This design was run with modified .lib files in place of the original ASAP7 PDK's. Gate delays, capacitances and power were changed (see the excerpt below), so these are not the results of the original ASAP7. The PDK's .lef, .gds and wire RC files are unchanged.

<file path="config.mk">
export PLATFORM = asap7
export DESIGN_NAME = br_lite_local_if
export DESIGN_NICKNAME = d
export VERILOG_FILES = /design/src/rtl/br_lite_local_if.sv
export SDC_FILE = /design/constraint.sdc
export NUM_CORES = 1
export LEC_CHECK = 0
export ABC_AREA = 0
export BC_NLDM_LIB_FILES = /design/modified/asap7sc7p5t_AO_RVT_FF_nldm_211120.lib /design/modified/asap7sc7p5t_INVBUF_RVT_FF_nldm_220122.lib /design/modified/asap7sc7p5t_OA_RVT_FF_nldm_211120.lib /design/modified/asap7sc7p5t_SIMPLE_RVT_FF_nldm_211120.lib /design/modified/asap7sc7p5t_SEQ_RVT_FF_nldm_220123.lib
export BUFFER_PORTS_ARGS = -buffer_cell BUFx2_ASAP7_75t_R
export CORE_ASPECT_RATIO = 0.7
export CORE_MARGIN = 1
export CORE_UTILIZATION = 45
export CORNER = BC
export DETAILED_ROUTE_END_ITERATION = 8
export GPL_TIMING_DRIVEN = 0
export MAX_ROUTING_LAYER = M5
export PLACE_DENSITY = 0.68
export SLEW_MARGIN = 10
export SYNTH_ARGS = -nofsm -noshare
export SYNTH_HDL_FRONTEND = slang
export SYNTH_SLANG_ARGS = --single-unit
export TNS_END_PERCENT = 5
</file>
<file path="constraint.sdc">
# times in ps, capacitances in fF
create_clock -name clk_i -period 266 [get_ports clk_i]
set_clock_uncertainty 5 [all_clocks]
set_input_delay 0 -clock clk_i [delete_from_list [all_inputs] [get_ports clk_i]]
set_output_delay 0 -clock clk_i [all_outputs]
set_load 5 [all_outputs]
</file>
<file path="src/rtl/br_lite_local_if.sv">
// br_lite_local_if: local-port adapter between a processing element (PE) and
// the router's LOCAL port.
//   TX path: the PE pushes messages into a FIFO. Each accepted message is
//   stamped with the PE address and a rolling id. The head entry is then sent
//   to the router over a four-phase req/ack handshake, held off while the
//   router reports br_busy_i.
//   RX path: flits arriving from the router are acknowledged over a four-phase
//   handshake and queued in a FIFO for the PE. CLEAR flits are acknowledged
//   but not queued.
// Ports:
//   clk_i, rst_i                            clock, async active-high reset
//   tx_valid_i/tx_ready_o/tx_data_i         PE -> TX FIFO push
//   tx_drop_o                               pulse: offered message rejected
//   rx_valid_o/rx_ready_i/rx_data_o         RX FIFO head -> PE
//   br_flit_o/br_req_o/br_ack_i/br_busy_i   to router LOCAL input
//   br_flit_i/br_req_i/br_ack_o             from router LOCAL output

package br_pkg;
  localparam int unsigned BR_ID_W  = 8;
  localparam int unsigned BR_SVC_W = 2;

  localparam logic [BR_SVC_W-1:0] BR_SVC_ALL   = 2'd0;
  localparam logic [BR_SVC_W-1:0] BR_SVC_TGT   = 2'd1;
  localparam logic [BR_SVC_W-1:0] BR_SVC_CLEAR = 2'd2;

  typedef struct packed {
    logic [BR_SVC_W-1:0] service;
    logic [15:0]         source;
    logic [15:0]         target;
    logic [BR_ID_W-1:0]  id;
    logic [15:0]         payload;
  } br_data_t;
endpackage

module br_lite_local_if
  import br_pkg::*;
#(
  parameter logic [15:0] ADDRESS  = 16'h0000,
  parameter int unsigned TX_DEPTH = 4,
  parameter int unsigned RX_DEPTH = 4
) (
  input  logic     clk_i,
  input  logic     rst_i,
  input  logic     tx_valid_i,
  output logic     tx_ready_o,
  input  br_data_t tx_data_i,
  output logic     tx_drop_o,
  output logic     rx_valid_o,
  input  logic     rx_ready_i,
  output br_data_t rx_data_o,
  output br_data_t br_flit_o,
  output logic     br_req_o,
  input  logic     br_ack_i,
  input  br_data_t br_flit_i,
  input  logic     br_req_i,
  output logic     br_ack_o,
  input  logic     br_busy_i
);

  localparam int unsigned TX_AW = $clog2(TX_DEPTH);
  localparam int unsigned TX_CW = TX_AW + 1;
  localparam int unsigned RX_AW = $clog2(RX_DEPTH);
  localparam int unsigned RX_CW = RX_AW + 1;
  localparam logic [TX_CW-1:0] TX_FULL = TX_CW'(TX_DEPTH);
  localparam logic [RX_CW-1:0] RX_FULL = RX_CW'(RX_DEPTH);

  typedef enum logic [1:0] {TX_IDLE, TX_REQ, TX_WAIT_LOW} tx_state_e;
  typedef enum logic       {RX_IDLE, RX_ACK}              rx_state_e;

  // ---------------- TX FIFO ----------------
  br_data_t           r_tx_mem [TX_DEPTH];
  logic [TX_AW-1:0]   r_tx_wr, r_tx_rd;
  logic [TX_CW-1:0]   r_tx_cnt;
  logic [TX_CW-1:0]   w_tx_cnt_nxt;
  logic [BR_ID_W-1:0] r_id_cnt;
  logic               r_tx_ready, r_tx_drop;
  logic               w_tx_svc_ok, w_tx_push, w_tx_pop;
  br_data_t           w_tx_entry;

  assign w_tx_svc_ok  = (tx_data_i.service == BR_SVC_ALL) ||
                        (tx_data_i.service == BR_SVC_TGT);
  assign w_tx_push    = tx_valid_i && r_tx_ready && w_tx_svc_ok;
  assign w_tx_cnt_nxt = r_tx_cnt + TX_CW'(w_tx_push) - TX_CW'(w_tx_pop);

  // Stamp source address and rolling id onto the PE message
  always_comb begin
    w_tx_entry        = tx_data_i;
    w_tx_entry.source = 16'(ADDRESS);
    w_tx_entry.id     = r_id_cnt;
  end

  always_ff @(posedge clk_i) begin
    if (w_tx_push) r_tx_mem[r_tx_wr] <= w_tx_entry;
  end

  // Pointers, occupancy, id counter; drops are any non-ALL/TGT offer, full or not
  always_ff @(posedge clk_i or posedge rst_i) begin
    if (rst_i) begin
      r_tx_wr    <= '0;
      r_tx_rd    <= '0;
      r_tx_cnt   <= '0;
      r_id_cnt   <= '0;
      r_tx_ready <= 1'b0;
      r_tx_drop  <= 1'b0;
    end else begin
      if (w_tx_push) begin
        r_tx_wr  <= r_tx_wr + TX_AW'(1);
        r_id_cnt <= r_id_cnt + BR_ID_W'(1);
      end
      if (w_tx_pop) r_tx_rd <= r_tx_rd + TX_AW'(1);
      r_tx_cnt   <= w_tx_cnt_nxt;
      r_tx_ready <= (w_tx_cnt_nxt != TX_FULL);
      r_tx_drop  <= tx_valid_i && !w_tx_svc_ok;
    end
  end

  // ---------------- TX FSM ----------------
  tx_state_e r_tx_state, w_tx_state_nxt;
  logic      r_br_req, w_br_req_nxt;
  br_data_t  r_br_flit, w_br_flit_nxt;

  always_ff @(posedge clk_i or posedge rst_i) begin
    if (rst_i) begin
      r_tx_state <= TX_IDLE;
      r_br_req   <= 1'b0;
      r_br_flit  <= '0;
    end else begin
      r_tx_state <= w_tx_state_nxt;
      r_br_req   <= w_br_req_nxt;
      r_br_flit  <= w_br_flit_nxt;
    end
  end

  // Busy only gates a new request; once raised, req is held until ack
  always_comb begin
    w_tx_state_nxt = r_tx_state;
    w_br_req_nxt   = r_br_req;
    w_br_flit_nxt  = r_br_flit;
    w_tx_pop       = 1'b0;
    case (r_tx_state)
      TX_IDLE: begin
        if ((r_tx_cnt != '0) && !br_busy_i) begin
          w_tx_state_nxt = TX_REQ;
          w_br_req_nxt   = 1'b1;
          w_br_flit_nxt  = r_tx_mem[r_tx_rd];
        end
      end
      TX_REQ: begin
        if (br_ack_i) begin
          w_tx_state_nxt = TX_WAIT_LOW;
          w_br_req_nxt   = 1'b0;
          w_tx_pop       = 1'b1;
        end
      end
      TX_WAIT_LOW: begin
        if (!br_ack_i) w_tx_state_nxt = TX_IDLE;
      end
      default: begin
        w_tx_state_nxt = TX_IDLE;
        w_br_req_nxt   = 1'b0;
      end
    endcase
  end

  // ---------------- RX FIFO ----------------
  br_data_t         r_rx_mem [RX_DEPTH];
  logic [RX_AW-1:0] r_rx_wr, r_rx_rd;
  logic [RX_CW-1:0] r_rx_cnt;
  logic [RX_CW-1:0] w_rx_cnt_nxt;
  logic             r_rx_valid;
  logic             w_rx_full, w_rx_accept, w_rx_push, w_rx_pop;

  // Fullness uses the current count only, so a pop on a full FIFO frees the
  // slot for the next cycle rather than allowing a same-cycle push
  assign w_rx_full    = (r_rx_cnt == RX_FULL);
  assign w_rx_pop     = rx_ready_i && r_rx_valid;
  assign w_rx_push    = w_rx_accept && (br_flit_i.service != BR_SVC_CLEAR);
  assign w_rx_cnt_nxt = r_rx_cnt + RX_CW'(w_rx_push) - RX_CW'(w_rx_pop);

  always_ff @(posedge clk_i) begin
    if (w_rx_push) r_rx_mem[r_rx_wr] <= br_flit_i;
  end

  always_ff @(posedge clk_i or posedge rst_i) begin
    if (rst_i) begin
      r_rx_wr    <= '0;
      r_rx_rd    <= '0;
      r_rx_cnt   <= '0;
      r_rx_valid <= 1'b0;
    end else begin
      if (w_rx_push) r_rx_wr <= r_rx_wr + RX_AW'(1);
      if (w_rx_pop)  r_rx_rd <= r_rx_rd + RX_AW'(1);
      r_rx_cnt   <= w_rx_cnt_nxt;
      r_rx_valid <= (w_rx_cnt_nxt != '0);
    end
  end

  // ---------------- RX FSM ----------------
  rx_state_e r_rx_state, w_rx_state_nxt;
  logic      r_br_ack, w_br_ack_nxt;

  always_ff @(posedge clk_i or posedge rst_i) begin
    if (rst_i) begin
      r_rx_state <= RX_IDLE;
      r_br_ack   <= 1'b0;
    end else begin
      r_rx_state <= w_rx_state_nxt;
      r_br_ack   <= w_br_ack_nxt;
    end
  end

  always_comb begin
    w_rx_state_nxt = r_rx_state;
    w_br_ack_nxt   = r_br_ack;
    w_rx_accept    = 1'b0;
    case (r_rx_state)
      RX_IDLE: begin
        if (br_req_i && !w_rx_full) begin
          w_rx_accept    = 1'b1;
          w_rx_state_nxt = RX_ACK;
          w_br_ack_nxt   = 1'b1;
        end
      end
      RX_ACK: begin
        if (!br_req_i) begin
          w_rx_state_nxt = RX_IDLE;
          w_br_ack_nxt   = 1'b0;
        end
      end
      default: begin
        w_rx_state_nxt = RX_IDLE;
        w_br_ack_nxt   = 1'b0;
      end
    endcase
  end

  assign tx_ready_o = r_tx_ready;
  assign tx_drop_o  = r_tx_drop;
  assign br_req_o   = r_br_req;
  assign br_flit_o  = r_br_flit;
  assign br_ack_o   = r_br_ack;
  assign rx_valid_o = r_rx_valid;
  assign rx_data_o  = r_rx_mem[r_rx_rd];

endmodule

</file>
<file path="asap7_excerpts/config.mk">
# Some lines of asap7/config.mk
# The design's config.mk overrides what is set with ?=.
export DONT_USE_CELLS          = *x1p*_ASAP7* *xp*_ASAP7*
export DONT_USE_CELLS          += SDF* ICG*
export MIN_ROUTING_LAYER       ?= M2
export MIN_CLK_ROUTING_LAYER   ?= M4
export MAX_ROUTING_LAYER       ?= M7
</file>
<file path="asap7_excerpts/tech.lef">
# Some lines of asap7/lef/asap7_tech_1x_201209.lef
LAYER M1
  TYPE ROUTING ;
  DIRECTION VERTICAL ;
  PITCH 0.036 ;
  WIDTH 0.018 ;
END M1
LAYER M2
  TYPE ROUTING ;
  DIRECTION HORIZONTAL ;
  WIDTH 0.018 ;
  PITCH 0.045 0.036 ;
END M2
LAYER M3
  TYPE ROUTING ;
  DIRECTION VERTICAL ;
  PITCH 0.036 ;
  WIDTH 0.018 ;
END M3
LAYER M4
  TYPE ROUTING ;
  DIRECTION HORIZONTAL ;
  PITCH 0.048 ;
  WIDTH 0.024 ;
END M4
LAYER M5
  TYPE ROUTING ;
  DIRECTION VERTICAL ;
  PITCH 0.048 ;
  WIDTH 0.024 ;
END M5
LAYER M6
  TYPE ROUTING ;
  DIRECTION HORIZONTAL ;
  PITCH 0.064 ;
  WIDTH 0.032 ;
END M6
LAYER M7
  TYPE ROUTING ;
  DIRECTION VERTICAL ;
  PITCH 0.064 ;
  WIDTH 0.032 ;
  TYPE ROUTING ;
  DIRECTION VERTICAL ;
END M7
# Some lines of asap7/lef/asap7sc7p5t_28_R_1x_220121a.lef
SITE asap7sc7p5t
  CLASS CORE ;
  SIZE 0.054 BY 0.270 ;
END asap7sc7p5t
</file>
<file path="asap7_excerpts/setRC.tcl">
# Some lines of asap7/setRC.tcl
# kohm/um and fF/um, for estimates until the routed wires are extracted.
set_layer_rc -layer M2 -resistance 4.62311E-02 -capacitance 1.84542E-01
set_layer_rc -layer M3 -resistance 3.63251E-02 -capacitance 1.53955E-01
set_layer_rc -layer M4 -resistance 2.03083E-02 -capacitance 1.89434E-01
set_layer_rc -layer M5 -resistance 1.93005E-02 -capacitance 1.71593E-01
set_layer_rc -layer M6 -resistance 1.18619E-02 -capacitance 1.76146E-01
set_layer_rc -layer M7 -resistance 1.25311E-02 -capacitance 1.47030E-01
set_wire_rc -signal -resistance 3.23151E-02 -capacitance 1.73323E-01
set_wire_rc -clock -resistance 5.13971E-02 -capacitance 1.44549E-01
</file>
<file path="asap7_excerpts/modified/cells.lib">
/* modified .lib (not the original values) */
/* An excerpt, not the whole library; the values are the modified ones that the flow read. It holds,
   for a selection of cell families, the type with the most instances after synthesis of the first
   run. Some cells of the worst setup path after layout of the first run are included. Delay tables
   are given for some arcs of that path, cut to the rows and columns near its slews and loads. Of an
   arc's conditions, only those that set its delay on the path are kept. Further tables are
   examples, with their first few index points only. Units and nominal conditions, the same in each
   file, are given once. Other cells, attributes and tables are omitted. */
/* /design/modified/asap7sc7p5t_AO_RVT_FF_nldm_211120.lib (modified) */
library (asap7sc7p5t_AO_RVT_FF_nldm_211120) {
  delay_model : table_lookup;
  capacitive_load_unit (1,ff);
  leakage_power_unit : "1pW";
  time_unit : "1ps";
  voltage_unit : "1V";
  nom_voltage : 0.77;
  lu_table_template (delay_template_7x7_x1) {
    variable_1 : input_net_transition;
    variable_2 : total_output_net_capacitance;
  }
  power_lut_template (power_template_7x7_x1) {
    variable_1 : input_transition_time;
    variable_2 : total_output_net_capacitance;
  }
  cell (AO21x1_ASAP7_75t_R) {
    area : 0.08748;
    leakage_power () {
      value : 120.562;
    }
    pin (Y) {
      direction : output;
      function : "(A1 * A2) + (B)";
      max_capacitance : 46.08;
      internal_power () {
        related_pin : "B";
        when : "(!A1 * !A2)";
        rise_power (power_template_7x7_x1) {
          index_1 ("5, 10");
          index_2 ("0.72, 1.44");
          values ( \
            "0.14823, 0.155203", \
            "0.141113, 0.146851" \
          );
        }
      }
    }
    pin (A1) {
      direction : input;
      capacitance : 0.78741;
      rise_capacitance : 0.78741;
      fall_capacitance : 0.776728;
    }
    pin (A2) {
      direction : input;
      capacitance : 0.8054;
      rise_capacitance : 0.8054;
      fall_capacitance : 0.805181;
    }
    pin (B) {
      direction : input;
      capacitance : 0.805768;
      rise_capacitance : 0.796059;
      fall_capacitance : 0.805768;
    }
  }
  cell (AOI21x1_ASAP7_75t_R) {
    area : 0.11664;
    pin (Y) {
      direction : output;
      function : "(!A1 * !B) + (!A2 * !B)";
      max_capacitance : 23.04;
      timing () {
        related_pin : "A1";
        timing_sense : negative_unate;
        timing_type : combinational;
        cell_fall (delay_template_7x7_x1) {
          index_1 ("5, 10, 20");
          index_2 ("0.72, 1.44, 2.88, 5.76");
          values ( \
            "5.33407, 6.64303, 9.10945, 14.0101", \
            "6.5367, 7.86136, 10.3493, 15.2881", \
            "8.15608, 9.92562, 12.8696, 17.865" \
          );
        }
      }
    }
    pin (A1) {
      direction : input;
      capacitance : 1.57453;
      rise_capacitance : 1.55357;
      fall_capacitance : 1.57453;
    }
    pin (A2) {
      direction : input;
      capacitance : 1.38401;
      rise_capacitance : 1.38283;
      fall_capacitance : 1.38401;
    }
    pin (B) {
      direction : input;
      capacitance : 1.57686;
      rise_capacitance : 1.57686;
      fall_capacitance : 1.5737;
    }
  }
}
/* /design/modified/asap7sc7p5t_INVBUF_RVT_FF_nldm_220122.lib (modified) */
library (asap7sc7p5t_INVBUF_RVT_FF_nldm_211120) {
  lu_table_template (delay_template_7x7_x1) {
    variable_1 : input_net_transition;
    variable_2 : total_output_net_capacitance;
  }
  cell (BUFx2_ASAP7_75t_R) {
    area : 0.0729;
    leakage_power () {
      value : 127.859;
    }
    pin (Y) {
      direction : output;
      function : "A";
      max_capacitance : 92.16;
    }
    pin (A) {
      direction : input;
      capacitance : 0.571272;
      rise_capacitance : 0.571272;
      fall_capacitance : 0.570939;
    }
  }
  cell (BUFx3_ASAP7_75t_R) {
    area : 0.08748;
    pin (Y) {
      direction : output;
      function : "A";
      max_capacitance : 92.16;
      timing () {
        related_pin : "A";
        timing_sense : positive_unate;
        timing_type : combinational;
        cell_rise (delay_template_7x7_x1) {
          index_1 ("5, 10, 20");
          index_2 ("5.76, 11.52, 23.04, 46.08, 92.16");
          values ( \
            "13.2582, 17.6162, 26.048, 42.7701, 76.1479", \
            "14.4848, 18.8366, 27.2695, 43.9891, 77.3685", \
            "16.7234, 21.04, 29.4756, 46.2079, 79.5832" \
          );
        }
      }
    }
    pin (A) {
      direction : input;
      capacitance : 0.686578;
      rise_capacitance : 0.686432;
      fall_capacitance : 0.686578;
    }
  }
  cell (INVx1_ASAP7_75t_R) {
    area : 0.04374;
    leakage_power () {
      value : 46.9673;
    }
    pin (Y) {
      direction : output;
      function : "!A";
      max_capacitance : 46.08;
      timing () {
        related_pin : "A";
        timing_sense : negative_unate;
        timing_type : combinational;
        cell_rise (delay_template_7x7_x1) {
          index_1 ("5, 10, 20");
          index_2 ("0.72, 1.44, 2.88");
          values ( \
            "3.86104, 5.32916, 8.20395", \
            "4.9598, 6.57931, 9.44115", \
            "6.51475, 8.66595, 12.0557" \
          );
        }
      }
    }
    pin (A) {
      direction : input;
      capacitance : 0.690553;
      rise_capacitance : 0.690515;
      fall_capacitance : 0.690553;
    }
  }
}
/* /design/modified/asap7sc7p5t_OA_RVT_FF_nldm_211120.lib (modified) */
library (asap7sc7p5t_OA_RVT_FF_nldm_211120) {
  lu_table_template (delay_template_7x7_x1) {
    variable_1 : input_net_transition;
    variable_2 : total_output_net_capacitance;
  }
  cell (OA21x2_ASAP7_75t_R) {
    area : 0.10206;
    leakage_power () {
      value : 288.879;
    }
    pin (Y) {
      direction : output;
      function : "(A1 * B) + (A2 * B)";
      max_capacitance : 92.16;
      timing () {
        related_pin : "A1";
        timing_sense : positive_unate;
        timing_type : combinational;
        cell_rise (delay_template_7x7_x1) {
          index_1 ("5, 10");
          index_2 ("1.44, 2.88");
          values ( \
            "15.6223, 18.15", \
            "17.0821, 19.6103" \
          );
        }
      }
    }
    pin (A1) {
      direction : input;
      capacitance : 0.649275;
      rise_capacitance : 0.640626;
      fall_capacitance : 0.649275;
    }
    pin (A2) {
      direction : input;
      capacitance : 0.680915;
      rise_capacitance : 0.680915;
      fall_capacitance : 0.680842;
    }
    pin (B) {
      direction : input;
      capacitance : 0.668137;
      rise_capacitance : 0.668137;
      fall_capacitance : 0.660715;
    }
  }
}
/* /design/modified/asap7sc7p5t_SIMPLE_RVT_FF_nldm_211120.lib (modified) */
library (asap7sc7p5t_SIMPLE_RVT_FF_nldm_250407) {
  lu_table_template (delay_template_7x7) {
    variable_1 : input_net_transition;
    variable_2 : total_output_net_capacitance;
  }
  power_lut_template (power_template_7x7) {
    variable_1 : input_transition_time;
    variable_2 : total_output_net_capacitance;
  }
  cell (AND2x2_ASAP7_75t_R) {
    area : 0.08748;
    pin (Y) {
      direction : output;
      function : "(A * B)";
      max_capacitance : 92.16;
      timing () {
        related_pin : "B";
        timing_sense : positive_unate;
        timing_type : combinational;
        cell_rise (delay_template_7x7) {
          index_1 ("10, 20, 40");
          index_2 ("2.88, 5.76");
          values ( \
            "18.5079, 22.8394", \
            "21.1732, 25.5252", \
            "24.7497, 29.1523" \
          );
        }
      }
    }
    pin (A) {
      direction : input;
      capacitance : 0.712564;
      rise_capacitance : 0.712564;
      fall_capacitance : 0.698337;
    }
    pin (B) {
      direction : input;
      capacitance : 0.727034;
      rise_capacitance : 0.725935;
      fall_capacitance : 0.727034;
    }
  }
  cell (AND4x1_ASAP7_75t_R) {
    area : 0.10206;
    cell_leakage_power : 137.519;
    leakage_power () {
      value : 137.519;
    }
    pin (Y) {
      direction : output;
      function : "(A * B * C * D)";
      max_capacitance : 46.08;
    }
    pin (A) {
      direction : input;
      capacitance : 0.828563;
      rise_capacitance : 0.827049;
      fall_capacitance : 0.828563;
    }
    pin (B) {
      direction : input;
      capacitance : 0.773462;
      rise_capacitance : 0.773462;
      fall_capacitance : 0.760178;
    }
    pin (C) {
      direction : input;
      capacitance : 0.77126;
      rise_capacitance : 0.77126;
      fall_capacitance : 0.756796;
    }
    pin (D) {
      direction : input;
      capacitance : 0.793871;
      rise_capacitance : 0.793871;
      fall_capacitance : 0.778488;
    }
  }
  cell (FAx1_ASAP7_75t_R) {
    area : 0.20412;
    cell_leakage_power : 344.669;
    leakage_power () {
      value : 344.669;
    }
    pin (CON) {
      direction : output;
      function : "(!A * !B) + (!A * !CI) + (!B * !CI)";
      max_capacitance : 46.08;
      timing () {
        related_pin : "B";
        timing_sense : negative_unate;
        timing_type : combinational;
        when : "(!A * CI)";
        cell_rise (delay_template_7x7) {
          index_1 ("10, 20, 40");
          index_2 ("0.72, 1.44, 2.88");
          values ( \
            "11.2572, 13.943, 19.1428", \
            "13.2928, 15.9781, 21.2153", \
            "16.9023, 20.0755, 25.5239" \
          );
        }
      }
    }
    pin (SN) {
      direction : output;
      function : "(A * B * !CI) + (A * !B * CI) + (!A * B * CI) + (!A * !B * !CI)";
      max_capacitance : 46.08;
    }
    pin (A) {
      direction : input;
      capacitance : 2.14544;
      rise_capacitance : 2.14544;
      fall_capacitance : 2.14347;
    }
    pin (B) {
      direction : input;
      capacitance : 2.35408;
      rise_capacitance : 2.35065;
      fall_capacitance : 2.35408;
    }
    pin (CI) {
      direction : input;
      capacitance : 1.73385;
      rise_capacitance : 1.73149;
      fall_capacitance : 1.73385;
    }
  }
  cell (NAND2x1_ASAP7_75t_R) {
    area : 0.08748;
    cell_leakage_power : 118.297;
    leakage_power () {
      value : 118.297;
    }
    pin (Y) {
      direction : output;
      function : "(!A) + (!B)";
      max_capacitance : 46.08;
      timing () {
        related_pin : "A";
        timing_sense : negative_unate;
        timing_type : combinational;
        cell_rise (delay_template_7x7) {
          index_1 ("5, 10");
          index_2 ("0.72, 1.44");
          values ( \
            "5.9713, 7.51304", \
            "7.23336, 8.78431" \
          );
        }
      }
      internal_power () {
        related_pin : "B";
        rise_power (power_template_7x7) {
          index_1 ("5, 10");
          index_2 ("0.72, 1.44, 2.88");
          values ( \
            "0.256402, 0.28033, 0.302224", \
            "0.233854, 0.254614, 0.278761" \
          );
        }
      }
    }
    pin (A) {
      direction : input;
      capacitance : 1.0574;
      rise_capacitance : 1.0574;
      fall_capacitance : 1.0244;
    }
    pin (B) {
      direction : input;
      capacitance : 1.05894;
      rise_capacitance : 1.05736;
      fall_capacitance : 1.05894;
    }
  }
  cell (NOR2x1_ASAP7_75t_R) {
    area : 0.08748;
    cell_leakage_power : 124.316;
    leakage_power () {
      value : 124.316;
    }
    pin (Y) {
      direction : output;
      function : "(!A * !B)";
      max_capacitance : 46.08;
      timing () {
        related_pin : "A";
        timing_sense : negative_unate;
        timing_type : combinational;
        cell_rise (delay_template_7x7) {
          index_1 ("5, 10, 20");
          index_2 ("0.72, 1.44");
          values ( \
            "4.66781, 5.96741", \
            "5.50625, 6.84733", \
            "6.58643, 8.18536" \
          );
        }
      }
    }
    pin (A) {
      direction : input;
      capacitance : 1.34001;
      rise_capacitance : 1.29488;
      fall_capacitance : 1.34001;
    }
    pin (B) {
      direction : input;
      capacitance : 1.35815;
      rise_capacitance : 1.35815;
      fall_capacitance : 1.35574;
    }
  }
  cell (OR2x2_ASAP7_75t_R) {
    area : 0.08748;
    pin (Y) {
      direction : output;
      function : "(A) + (B)";
      max_capacitance : 92.16;
      timing () {
        related_pin : "B";
        timing_sense : positive_unate;
        timing_type : combinational;
        cell_rise (delay_template_7x7) {
          index_1 ("40, 80");
          index_2 ("1.44, 2.88");
          values ( \
            "21.4664, 23.8484", \
            "26.5025, 28.9973" \
          );
        }
      }
    }
    pin (A) {
      direction : input;
      capacitance : 0.780802;
      rise_capacitance : 0.763655;
      fall_capacitance : 0.780802;
    }
    pin (B) {
      direction : input;
      capacitance : 0.777977;
      rise_capacitance : 0.777977;
      fall_capacitance : 0.777201;
    }
  }
  cell (OR4x1_ASAP7_75t_R) {
    area : 0.10206;
    cell_leakage_power : 135.214;
    leakage_power () {
      value : 135.214;
    }
    pin (Y) {
      direction : output;
      function : "(A) + (B) + (C) + (D)";
      max_capacitance : 46.08;
    }
    pin (A) {
      direction : input;
      capacitance : 0.893425;
      rise_capacitance : 0.893425;
      fall_capacitance : 0.891317;
    }
    pin (B) {
      direction : input;
      capacitance : 0.834557;
      rise_capacitance : 0.818916;
      fall_capacitance : 0.834557;
    }
    pin (C) {
      direction : input;
      capacitance : 0.832774;
      rise_capacitance : 0.815546;
      fall_capacitance : 0.832774;
    }
    pin (D) {
      direction : input;
      capacitance : 0.857402;
      rise_capacitance : 0.838671;
      fall_capacitance : 0.857402;
    }
  }
  cell (TIEHIx1_ASAP7_75t_R) {
    area : 0.04374;
    cell_leakage_power : 1.55672;
    leakage_power () {
      value : 1.55672;
    }
    pin (H) {
      direction : output;
      function : "1";
    }
  }
  cell (XNOR2x2_ASAP7_75t_R) {
    area : 0.16038;
    cell_leakage_power : 418.329;
    leakage_power () {
      value : 418.329;
    }
    pin (Y) {
      direction : output;
      function : "(A * B) + (!A * !B)";
      max_capacitance : 92.16;
      timing () {
        related_pin : "B";
        timing_sense : negative_unate;
        timing_type : combinational;
        when : "!A";
        cell_fall (delay_template_7x7) {
          index_1 ("20, 40, 80");
          index_2 ("1.44, 2.88, 5.76");
          values ( \
            "33.2045, 36.3136, 41.4256", \
            "36.376, 39.4565, 44.5246", \
            "40.8155, 43.8727, 48.962" \
          );
        }
      }
    }
    pin (A) {
      direction : input;
      capacitance : 1.58007;
      rise_capacitance : 1.57071;
      fall_capacitance : 1.58007;
    }
    pin (B) {
      direction : input;
      capacitance : 1.48094;
      rise_capacitance : 1.48094;
      fall_capacitance : 1.3406;
    }
  }
}
/* /design/modified/asap7sc7p5t_SEQ_RVT_FF_nldm_220123.lib (modified) */
library (asap7sc7p5t_SEQ_RVT_FF_nldm_220123) {
  lu_table_template (delay_template_7x7) {
    variable_1 : input_net_transition;
    variable_2 : total_output_net_capacitance;
  }
  power_lut_template (passive_power_template_7x1) {
    variable_1 : input_transition_time;
  }
  cell (DFFASRHQNx1_ASAP7_75t_R) {
    area : 0.37908;
    pin (QN) {
      direction : output;
      function : "IQN";
      max_capacitance : 46.08;
      timing () {
        related_pin : "CLK";
        timing_sense : non_unate;
        timing_type : rising_edge;
        cell_rise (delay_template_7x7) {
          index_1 ("10, 20, 40");
          index_2 ("0.72, 1.44");
          values ( \
            "29.6134, 32.3408", \
            "31.6984, 34.4261", \
            "34.7326, 37.4496" \
          );
        }
      }
    }
    pin (CLK) {
      direction : input;
      capacitance : 0.699381;
      rise_capacitance : 0.699381;
      fall_capacitance : 0.699112;
    }
    pin (D) {
      direction : input;
      capacitance : 0.866566;
      rise_capacitance : 0.866566;
      fall_capacitance : 0.86251;
    }
    pin (RESETN) {
      direction : input;
      capacitance : 1.11604;
      rise_capacitance : 1.11604;
      fall_capacitance : 1.11242;
    }
    pin (SETN) {
      direction : input;
      capacitance : 1.6186;
      rise_capacitance : 1.61533;
      fall_capacitance : 1.6186;
    }
    ff (IQN,IQNN) {
      clear : "!SETN";
      clocked_on : "CLK";
      next_state : "!D";
      preset : "!RESETN";
    }
  }
  cell (DFFHQNx1_ASAP7_75t_R) {
    area : 0.2916;
    leakage_power () {
      value : 324.001;
    }
    pin (QN) {
      direction : output;
      function : "IQN";
      max_capacitance : 46.08;
    }
    pin (CLK) {
      direction : input;
      capacitance : 0.725594;
      rise_capacitance : 0.719254;
      fall_capacitance : 0.725594;
      internal_power () {
        when : "(!D * !QN)";
        fall_power (passive_power_template_7x1) {
          index_1 ("5, 10, 20");
          values ( \
            "0.737237, 0.731286, 0.72599" \
          );
        }
      }
    }
    pin (D) {
      direction : input;
      capacitance : 0.863676;
      rise_capacitance : 0.863676;
      fall_capacitance : 0.860766;
    }
    ff (IQN,IQNN) {
      clocked_on : "CLK";
      next_state : "!D";
    }
  }
}
</file>
(results with the modified .lib)
== Use of the excerpt's cells after synthesis of the first run ==
Instances and area
  DFFHQNx1: count 400, total area 116.640 µm²
  AO21x1: count 366, total area 32.018 µm²
  INVx1: count 333, total area 14.565 µm²
  NAND2x1: count 235, total area 20.558 µm²
  BUFx2: count 213, total area 15.528 µm²
  OA21x2: count 186, total area 18.983 µm²
  AND4x1: count 115, total area 11.737 µm²
  AND2x2: count 85, total area 7.436 µm²
  DFFASRHQNx1: count 72, total area 27.294 µm²
  NOR2x1: count 72, total area 6.299 µm²
  AOI21x1: count 67, total area 7.815 µm²
  OR4x1: count 62, total area 6.328 µm²
  BUFx3: count 16, total area 1.400 µm²
  XNOR2x2: count 10, total area 1.604 µm²
  OR2x2: count 4, total area 0.350 µm²
  FAx1: count 2, total area 0.408 µm²
  TIEHIx1: count 1, total area 0.044 µm²
  types not in the excerpt (17): count 232, total area 26.025 µm²
  all cells: count 2471, total area 315.030 µm²

== Worst setup path after layout of the first run, arc by arc ==
Loads are pin plus wire capacitance. Wire resistance can move a delay away from a plain table lookup.
Launch
  kind: register -> register
  launch clock arrival: 72.9 ps
Arc by arc
  DFFASRHQNx1: arc CLK->QN, edge in and out rise->rise, input wire delay 0.0 ps, input slew 20.4 ps, output load 0.72 fF, arc delay 31.8 ps, output arrival 104.6 ps
  BUFx3: arc A->Y, edge in and out rise->rise, input wire delay 0.1 ps, input slew 10.1 ps, output load 6.25 fF, arc delay 14.7 ps, output arrival 119.4 ps
  AND2x2: arc B->Y, edge in and out rise->rise, input wire delay 0.4 ps, input slew 13.2 ps, output load 3.40 fF, arc delay 19.9 ps, output arrival 139.7 ps
  AO221x1: arc B1->Y, edge in and out rise->rise, input wire delay 0.5 ps, input slew 14.6 ps, output load 0.70 fF, arc delay 16.6 ps, output arrival 156.8 ps
  BUFx3: arc A->Y, edge in and out rise->rise, input wire delay 0.0 ps, input slew 8.0 ps, output load 28.01 fF, arc delay 26.6 ps, output arrival 183.4 ps
  OR2x2: arc B->Y, edge in and out rise->rise, input wire delay 4.5 ps, input slew 54.7 ps, output load 1.73 fF, arc delay 23.7 ps, output arrival 211.6 ps
  AOI21x1: arc A1->Y, edge in and out rise->fall, input wire delay 0.2 ps, input slew 9.9 ps, output load 2.39 fF, arc delay 9.4 ps, output arrival 221.3 ps
  FAx1: arc B->CON, edge in and out fall->rise, input wire delay 0.1 ps, input slew 14.7 ps, output load 1.55 fF, arc delay 15.3 ps, output arrival 236.7 ps
  XNOR2x2: arc B->Y, edge in and out rise->fall, input wire delay 0.1 ps, input slew 23.6 ps, output load 1.38 fF, arc delay 33.6 ps, output arrival 270.4 ps
  XNOR2x2: arc B->Y, edge in and out fall->rise, input wire delay 0.1 ps, input slew 10.0 ps, output load 2.48 fF, arc delay 27.9 ps, output arrival 298.4 ps
  AO211x2: arc B->Y, edge in and out rise->rise, input wire delay 0.3 ps, input slew 14.9 ps, output load 1.19 fF, arc delay 16.8 ps, output arrival 315.6 ps
End of the path
  data arrival time: 315.7 ps
  required time: 324.9 ps
  path slack: 9.2 ps

(results with the modified .lib)
==> results of run 1 <==
## repair_timing
| action | CTS | global route |
|---|---|---|
| setup buffers | 1 | 0 |
| endpoints found under the setup margin | 1 | 1 |
| endpoints found under the hold margin | 518 | 147 |
| resized for setup | 1 | 0 |
| hold buffers | 606 | 77 |
## tightest hold or removal path: stages
cell and delay [ps]:
BUFx2 9, BUFx2 10, BUFx2 10, BUFx2 10, BUFx2 9, BUFx2 12
AO21x1 12, BUFx2 10
## layer usage
layer	GRT usage, %	vias up	wire (um)
M2	33.0	14700	3490
M6	-	0	0
M1	-	10100	-
M7	-	-	0
M4	3.27	252	1190
M3	23.7	2150	3920
M5	2.25	0	265
## final cells by class
type | instances | area, um^2
multi-input cells | 1433 | 139
tie cells | 88 | 3.85
fillers | 3497 | 290
clock buffers | 33 | 9.90
plain buffers | 229 | 17.0
well taps | 203 | 5.92
repair buffers | 888 | 65.2
flip-flops and latches | 472 | 144
clock inverters | 17 | 1.30
inverters | 333 | 14.6
## cells by family after synthesis
logic type	share of synthesized area, %
xor+xnor	0.865
buf+inv	10.1
other cells	0.0278
compound gates	24.5
flops	45.7
fa+ha+maj	0.130
simple gates	18.8
## report_power, final
part | switching (mW) | internal [mW] | total [mW]
sequential | 0.791 | 5.20 | 6.00
clock | 1.23 | 0.743 | 1.97
combinational | 4.86 | 3.62 | 8.48
## per-stage QoR
| step | std cells | total power, mW | utilization [%] |
|---|---|---|---|
| global placement | 2962 | 13.9 | 49.1 |
| detailed placement | 2964 | 14.0 | 49.2 |
| global route | 3696 | 16.9 | 58.0 |
| CTS | 3620 | 16.3 | 57.2 |
| finish | 3696 | 16.5 | 58.0 |
| floorplan | 2557 | 12.7 | - |
## state kept, by name (all words and copies together), names as in the netlist, 2 cells and up
signal and count:
r_rx_wr 2, r_rx_rd 2, r_tx_mem 168, r_rx_mem 232
r_rx_cnt 3, r_tx_state 2, r_id_cnt 8, r_tx_wr 2
br_flit_o 42, r_tx_rd 2, r_tx_cnt 3
## cell usage in the layout (no fill, tap or decap), types with 7 or more instances in the layout
cell type,count
BUFx16f,31
TIELOx1,16
NAND2x1,235
OR3x1,54
XOR2x2,7
AND3x1,7
OA21x2,186
INVx1,337
AND4x1,115
OR4x1,62
XNOR2x2,10
OA211x2,144
BUFx3,16
AOI21x1,67
DFFASRHQNx1,72
DFFHQNx1,400
AND2x2,85
BUFx2,1098
AO21x1,366
NOR2x1,72
TIEHIx1,72
## path summary, 6_finish.rpt
path                       slack [ps]            start         endpoint  cells past startpoint
hold / removal                      3     tx_data_i[1]   r_tx_mem[0][1]                      8
setup reg to reg                    9      r_rx_cnt[0]       rx_valid_o                     10
hold reg to reg                    25  r_tx_mem[2][21]  r_tx_mem[2][21]                      1
max in group asynchronous         143            rst_i       r_rx_rd[1]                     12
setup / recovery                    9      r_rx_cnt[0]       rx_valid_o                     10
min in group asynchronous          16            rst_i    br_flit_o[19]                     10
==> run summary, run 1 <==
Status: complete, no violations
Sequential area share after synthesis: 45.7%
Vias: 27200
Startpoint Class: flip-flop
Crit-path slowest cell: XNOR2x2
Crit Path Category: reg -> reg
Core area: 691 um^2
Yosys top cell area share: 37.0%
Max-cap violation count: 0
Pins over their slew limit: 0
GR Util All Layers: 16.5%
Post-layout nets: 3597
Crit-path max FO: 24
HPWL after DPL: 5.99 mm
Deepest clock path buffer count: 3
Root Driver: BUFx8
Avg Cell Area, Syn: 0.127 um^2
Die width: 33.6 um
Top cell family by delay on the critical path: XOR/XNOR gates
IO Port Bufs: 202
Worst-skew pair later-pin latency: 74 ps
Area grow syn2layout: 27.3%
Post-route DRC: 0
Via/cell ratio: 7.36
Synth Register Bits: 472
H-tree depth: 1
Worst Path Required: 325 ps
Final ANT Viol Nets: 0
Clk sinks: 472
PD cells: 41000 mW/mm^2
CP Cell Sequence: BUFx3 -> AND2x2 -> AO221x1 -> BUFx3 -> OR2x2 -> AOI21x1 -> FAx1 -> XNOR2x2 -> XNOR2x2 -> AO211x2
TNS Setup: 0 ps
Crit path capture type: flip-flop
YS warnings: 1
Achievable frequency: 3890 MHz
Share of cells above drive strength 1: 45.8%
Leak Pwr: 437 nW
Length of the first detailed-routing pass in iterations: 4
Synth area leader: DFFHQNx1
Worst Path Arrival: 316 ps
Wire per inst: 2.40 um
Placed instance area: 340 um^2
FP Rows: 81
Post-place setup slack: -13.5 ps
Critical path buffers and inverters: 2
Ant. Diodes: 0
Top cells by area, synth: DFFHQNx1 37%, AO21x1 10%, DFFASRHQNx1 8.7%
Critical Path Max Stage Delay: 34 ps
Post-route setup slack: 9.19 ps
Initial DRC count: 608
Starting density of the core: 45.6%
Max rail drop VDD: 21.9 mV
Endpoints failing hold: 0
Chip height: 24.1 um
Setup Viol. Count Final: 0
Slew HR: 76.0%
Largest net degree at the start of global routing: 34
Total grt overflow: 0
I/O pin cnt: 244
Mapped Area: 315 um^2
Synth cell types: 34
GP Congestion: 0.669
CTS tree: done
Clock transition at path regs: 22 ps
Post-layout min period: 257 ps
Vias in the first global route: 24700
Cells after synthesis: 2471
Global-route wire length before repair: 13.3 mm
Finished Cell Area: 401 um^2
Top-count cell post-synth: DFFHQNx1
Synth top cells by count: 400 x DFFHQNx1, 366 x AO21x1, 333 x INVx1, 235 x NAND2x1, 213 x BUFx2
Hold Crit Class: in -> reg
Ys async rst share: 15.3%
Post-Route WL: 8.87 mm
Synth Flop Type: DFFHQNx1
Worst Tran Pin Value: 76.9 ps
TritonCTS Buffers: 27
Die ar.: 812 um^2
Final worst-path cycle share: 96.5%
Worst hold slack: 3.15 ps
RSZ-0062 raised after global routing: false
No activity file was read; power rests on OpenSTA's default activity.
==> run 2: changes to the inputs <==
--- a/config.mk
+++ b/config.mk
@@ -10,12 +10,11 @@
 export BUFFER_PORTS_ARGS = -buffer_cell BUFx2_ASAP7_75t_R
 export CORE_ASPECT_RATIO = 0.7
 export CORE_MARGIN = 1
-export CORE_UTILIZATION = 45
+export CORE_UTILIZATION = 25
 export CORNER = BC
 export DETAILED_ROUTE_END_ITERATION = 8
 export GPL_TIMING_DRIVEN = 0
 export MAX_ROUTING_LAYER = M5
-export PLACE_DENSITY = 0.68
 export SLEW_MARGIN = 10
 export SYNTH_ARGS = -nofsm -noshare
 export SYNTH_HDL_FRONTEND = slang
(results with the modified .lib)
==> run summary, run 2 (synthesized netlist as in run 1, its figures left out) <==
IO Port Bufs: 202 (unchanged)
Final Core Density: 32.3% (-26 points)
Post-route setup slack: 6.94 ps (-2.25 ps)
Clock transition at path regs: 14 ps (-8 ps)
Ant. Diodes: 0 (unchanged)
Clk sinks: 472 (unchanged)
I/O pin cnt: 244 (unchanged)
R2R Setup Slk: 7 ps (-2 ps)
M2 Wirelength: 3.70 mm (+6.2%)
GP Congestion: 0.605 (-9.5%)
Post-layout min period: 259 ps (+2.25 ps)
Setup Viol. Count Final: 0 (unchanged)
Post-route DRC: 0 (unchanged)
Max reg flops: 232 (unchanged)
Worst Tran Pin Value: 82.3 ps (+5.44 ps)
Worst-skew pair later-pin latency: 65 ps (-8 ps)
Crit path capture type: flip-flop
H-tree depth: 1 (unchanged)
Global-route wire length before repair: 13.4 mm (+1.4%)
Status: complete, no violations
Total grt overflow: 0 (unchanged)
TNS Setup: 0 ps (unchanged)
PD cells: 40900 mW/mm^2 (-0.29%)
Crit Path Category: reg -> reg
Length of the first detailed-routing pass in iterations: 4 (unchanged)
Initial DRC count: 447 (-26%)
Worst hold slack: 2.64 ps (-0.509 ps)
Most common cell after layout, fill and taps aside: BUFx2
Die ar.: 0.00141 mm^2 (+74%)
Endpoints failing hold: 0 (unchanged)
DR WL M4: 786 um (-34%)
Worst Path Required: 311 ps (-14 ps)
Final ANT Viol Nets: 0 (unchanged)
GR Util All Layers: 9.84% (-6.6 points)
Post-place setup slack: -16.9 ps (-3.42 ps)
Leak Pwr: 437 nW (about the same)
# fillers: 5963 (+71%)
Largest net degree at the start of global routing: 34 (unchanged)
Slew HR: 74.3% (-1.7 points)
Startpoint Class: flip-flop
Pins over their slew limit: 0 (unchanged)
Wire per inst: 2.46 um (+2.5%)
RSZ-0062 raised after global routing: false
Vias: 26000 (-4.5%)
Commonest cells after routing, fill and taps aside: 1075 x BUFx2, 400 x DFFHQNx1, 366 x AO21x1
Max-cap violation count: 0 (unchanged)
Top Metal Used: M5
Max rail drop VDD: 11.6 mV (-47%)
Share of cells above drive strength 1: 45.5% (-0.35 points)
Area grow syn2layout: 27.7%
Die width: 44.4 um (+32%)
HPWL after DPL: 6.22 mm (+3.9%)
Hold Crit Class: in -> reg
Deepest clock path buffer count: 3 (unchanged)
Most flops, register: r_rx_mem
Final worst-path cycle share: 97.4% (+0.85 points)
Worst Path Arrival: 304 ps (-12 ps)
FP Rows: 109 (+35%)
Post-Route WL: 9.20 mm (+3.7%)
Starting density of the core: 25.3% (-20 points)
Crit-path max FO: 19 (-21%)
Vias in the first global route: 23700 (-4.2%)
Root Driver: BUFx8
Core area: 0.00125 mm^2 (+81%)
Achievable frequency: 3860 MHz (-0.87%)
Post-layout nets: 3576 (-0.58%)
Via/cell ratio: 6.94 (-5.7%)
TritonCTS Buffers: 28 (+3.7%)
CTS tree: done
M3 Wirelength: 4.47 mm (+14%)
Chip height: 31.7 um (+31%)
-- run 2: cell types whose count changed in the layout (fill, tap and decap cells not counted), sizes merged --
cell,change
BUF,-19
INV,-8
CKINVDC,+3
-- run 2: timing repair --
item / CTS / global route
cloned: 0 / 0
hold endpoints to repair: 506 / 81
setup buffers: 1 / 0
pin swaps: 0 / 2
hold buffers: 619 / 41
gates resized for setup: 2 / 3
endpoints found under the setup margin: 2 / 1
-- run 2: final cells by class --
type                            count  area, um^2  area share [%]
Multi-Input combinational cell   1433         139            34.6
Timing Repair Buffer              865        63.6            15.8
Inverter                          333        14.6            3.62
Clock buffer                       36        10.4            2.59
Tap cell                          273        7.96            1.98
Clock inverter                     12        1.52           0.377
Buffer                            230        17.3            4.29
Sequential cell                   472         144            35.8
Tie cell                           88        3.85           0.956
-- run 2: path summary, 6_finish.rpt --
check                      cells after the start         endpoint             from
max                                           11       rx_valid_o      r_rx_cnt[0]
min                                            8      r_rx_cnt[0]       rx_ready_i
max reg2reg                                   11       rx_valid_o      r_rx_cnt[0]
min reg2reg                                    1  r_tx_mem[3][41]  r_tx_mem[3][41]
max in group asynchronous                     11    br_flit_o[29]            rst_i
min in group asynchronous                     10        tx_drop_o            rst_i
-- run 2: worst max-delay path, cell delays in order, from the launching register on --
cell	delay [ps]
DFFASRHQNx1	30
BUFx3	15
AND2x4	17
AO221x1	16
BUFx3	16
BUFx12f	14
OR2x2	21
AOI21x1	9
FAx1	16
XNOR2x2	34
XNOR2x2	28
AO211x2	17
-- run 2: through the flow --
stage	std cells	instance area, um^2	total power [mW]
floorplan	2557	319	12.7
global placement	3032	341	14.1
detailed placement	3034	342	14.1
CTS	3701	399	16.5
global route	3742	402	17.0
finish	3742	402	16.5
-- run 2: routing by layer --
metal  GRT usage [%]  up-vias
M7                 -        -
M6                 -        0
M5              1.26        0
M4              1.52      224
M3              15.7     1436
M2              18.2    14200
M1                 -    10100
-- run 2: power breakdown --
group | internal, mW | switching [mW] | leakage [nW]
clock network | 0.770 | 1.24 | 16.3
registers | 5.21 | 0.772 | 151
logic | 3.63 | 4.85 | 269
==> run 3: changes to the inputs <==
--- a/config.mk
+++ b/config.mk
@@ -9,7 +9,7 @@
 export BC_NLDM_LIB_FILES = /design/modified/asap7sc7p5t_AO_RVT_FF_nldm_211120.lib /design/modified/asap7sc7p5t_INVBUF_RVT_FF_nldm_220122.lib /design/modified/asap7sc7p5t_OA_RVT_FF_nldm_211120.lib /design/modified/asap7sc7p5t_SIMPLE_RVT_FF_nldm_211120.lib /design/modified/asap7sc7p5t_SEQ_RVT_FF_nldm_220123.lib
 export BUFFER_PORTS_ARGS = -buffer_cell BUFx2_ASAP7_75t_R
 export CORE_ASPECT_RATIO = 0.7
-export CORE_MARGIN = 1
+export CORE_MARGIN = 1.5
 export CORE_UTILIZATION = 25
 export CORNER = BC
 export DETAILED_ROUTE_END_ITERATION = 8
(results with the modified .lib)
==> run summary, run 3 (synthesized netlist as in run 1, its figures left out) <==
Final worst-path cycle share: 98.4% (+1.0 points)
Chip height: 32.7 um (+3.2%)
Max rail drop VDD: 12.3 mV (+6.1%)
PD cells: 40700 mW/mm^2 (-0.51%)
RSZ-0062 raised after global routing: false
Post-route DRC: 0 (unchanged)
GR Util All Layers: 9.34% (-0.51 points)
Post-layout min period: 262 ps (+2.74 ps)
Leak Pwr: 434 nW (-0.48%)
Most common cell after layout, fill and taps aside: BUFx2
R2R Setup Slk: 4 ps (-3 ps)
Cell count of the worst reg-to-reg path: 11 (unchanged)
IO Port Bufs: 202 (unchanged)
Wire per inst: 2.47 um (+0.56%)
Share of cells above drive strength 1: 45.5% (+0.050 points)
Min-Delay Endpoint: r_tx_mem[0][3]
Total grt overflow: 0 (unchanged)
Placed Cells: 3034 (unchanged)
Pins over their slew limit: 0 (unchanged)
Worst Tran Pin Value: 71.1 ps (-11.2 ps)
Global-route wire length before repair: 13.5 mm (+0.49%)
Commonest cells after routing, fill and taps aside: 1076 x BUFx2, 400 x DFFHQNx1, 366 x AO21x1
Length of the first detailed-routing pass in iterations: 5 (+1)
Max reg flops: 232 (unchanged)
FP Rows: 109 (unchanged)
DR WL M4: 697 um (-11%)
Final ANT Viol Nets: 0 (unchanged)
Crit-path max FO: 19 (unchanged)
Status: complete, no violations
Die width: 45.4 um (+2.3%)
Initial DRC count: 506 (+13%)
Clk sinks: 472 (unchanged)
Worst-skew pair later-pin latency: 66 ps (about the same)
Largest net degree at the start of global routing: 33 (-2.9%)
Area grow syn2layout: 27.4%
I/O pin cnt: 244 (unchanged)
# fillers: 5921 (-0.70%)
Die ar.: 0.00149 mm^2 (+5.5%)
Startpoint Class: flip-flop
HPWL after DPL: 6.34 mm (+1.9%)
Setup Viol. Count Final: 0 (unchanged)
Vias in the first global route: 23100 (-2.6%)
Vias: 25900 (-0.25%)
Ant. Diodes: 0 (unchanged)
M2 Wirelength: 3.78 mm (+1.9%)
GP Congestion: 0.622 (+2.7%)
Post-Route WL: 9.26 mm (+0.70%)
Deepest clock path buffer count: 3 (unchanged)
Core area: 0.00125 mm^2 (unchanged)
Top Metal Used: M5
Achievable frequency: 3820 MHz (-1.0%)
Most flops, register: r_rx_mem
Total power: 16.3 mW (-0.81%)
H-tree depth: 1 (unchanged)
M3 Wirelength: 4.52 mm (+1.3%)
Crit Path Category: reg -> reg
Endpoints failing hold: 0 (unchanged)
Max-cap violation count: 0 (unchanged)
Slew HR: 77.8% (+3.5 points)
Final Core Density: 32.2% (-0.098 points)
Worst Path Required: 311 ps (about the same)
Clock transition at path regs: 15 ps (about the same)
Hold Crit Class: in -> reg
Non-Filler Instances: 3747 (+0.13%)
Reg2reg start: r_rx_cnt[0]
Crit path capture type: flip-flop
Crit-path slowest cell: XNOR2x2
Post-layout nets: 3579 (+0.084%)
TritonCTS Buffers: 27 (-3.6%)
CTS tree: done
CP Cell Sequence: BUFx3 -> AND2x4 -> AO221x1 -> BUFx3 -> BUFx6f -> OR2x2 -> AOI21x1 -> FAx1 -> XNOR2x2 -> XNOR2x2 -> AO211x2
Critical Path Max Stage Delay: 34 ps (about the same)
Hold Crit Depth: 7 (-1)
Hold Path Origin: tx_data_i[3]
Root Driver: BUFx8
Starting density of the core: 25.3% (unchanged)
Worst Path Arrival: 307 ps (+3 ps)
RR Endpoint: rx_valid_o
Via/cell ratio: 6.91 (-0.38%)
run 3: cell count changes in the layout (fill, tap and decap cells not counted), sizes merged:
cell	change
INV	+10
BUF	-5
run 3: cell type report:
class / count / area [um^2] / share of cell area, %
Timing Repair Buffer: 869 / 63.9 / 15.9
Inverter: 333 / 14.6 / 3.63
Clock inverter: 22 / 2.29 / 0.571
Sequential cell: 472 / 144 / 35.9
Tie cell: 88 / 3.85 / 0.959
Multi-Input combinational cell: 1433 / 139 / 34.7
Clock buffer: 27 / 8.22 / 2.05
Buffer: 230 / 17.1 / 4.27
Tap cell: 273 / 7.96 / 1.98
run 3: repair_timing:
item,CTS,global route
setup buffers,1,2
gates resized for setup,2,2
pin swaps,0,1
hold buffers,617,45
hold endpoints to repair,500,90
endpoints found under the setup margin,2,1
run 3: how the worst max path moves through the flow:
stage                            from    endpoint  slack (ps)
after global placement    r_rx_cnt[1]  rx_valid_o         -16
after detailed placement  r_rx_cnt[1]  rx_valid_o         -17
after floorplan           r_rx_cnt[1]  rx_valid_o           4
final                     r_rx_cnt[0]  rx_valid_o           4
after global routing      r_rx_cnt[0]  rx_valid_o           1
after CTS                 r_rx_cnt[0]  rx_valid_o           3
run 3: per-layer routing:
| layer | GRT usage [%] | vias up |
|---|---|---|
| M1 | - | 10100 |
| M2 | 17.4 | 14200 |
| M3 | 14.8 | 1373 |
| M4 | 1.27 | 218 |
| M5 | 1.34 | 0 |
| M6 | - | 0 |
| M7 | - | - |
run 3: critical path: cells and delay by family (launching register included):
kind / cells / cell delay [ps]
adders and majority gates: 1 / 16
buffers and inverters: 3 / 46
AOI/OAI and AO/OA: 3 / 41
and+or+nand+nor: 2 / 39
xor gates and xnor gates: 2 / 62
DFF: 1 / 30
run 3: through the flow:
step	hold WS (ps)	cell area (um^2)	setup slack, ps	setup TNS [ps]
floorplan	-1.71	319	3.83	0
global placement	13.4	341	-16.3	-16.3
detailed placement	11.2	342	-17.0	-17.5
CTS	-30.1	398	3.47	0
global route	0.413	401	1.30	0
finish	1.03	401	4.20	0
run 3: where the power goes:
group	switching (mW)	internal (mW)
sequential	0.768	5.20
clock	1.24	0.630
combinational	4.85	3.63
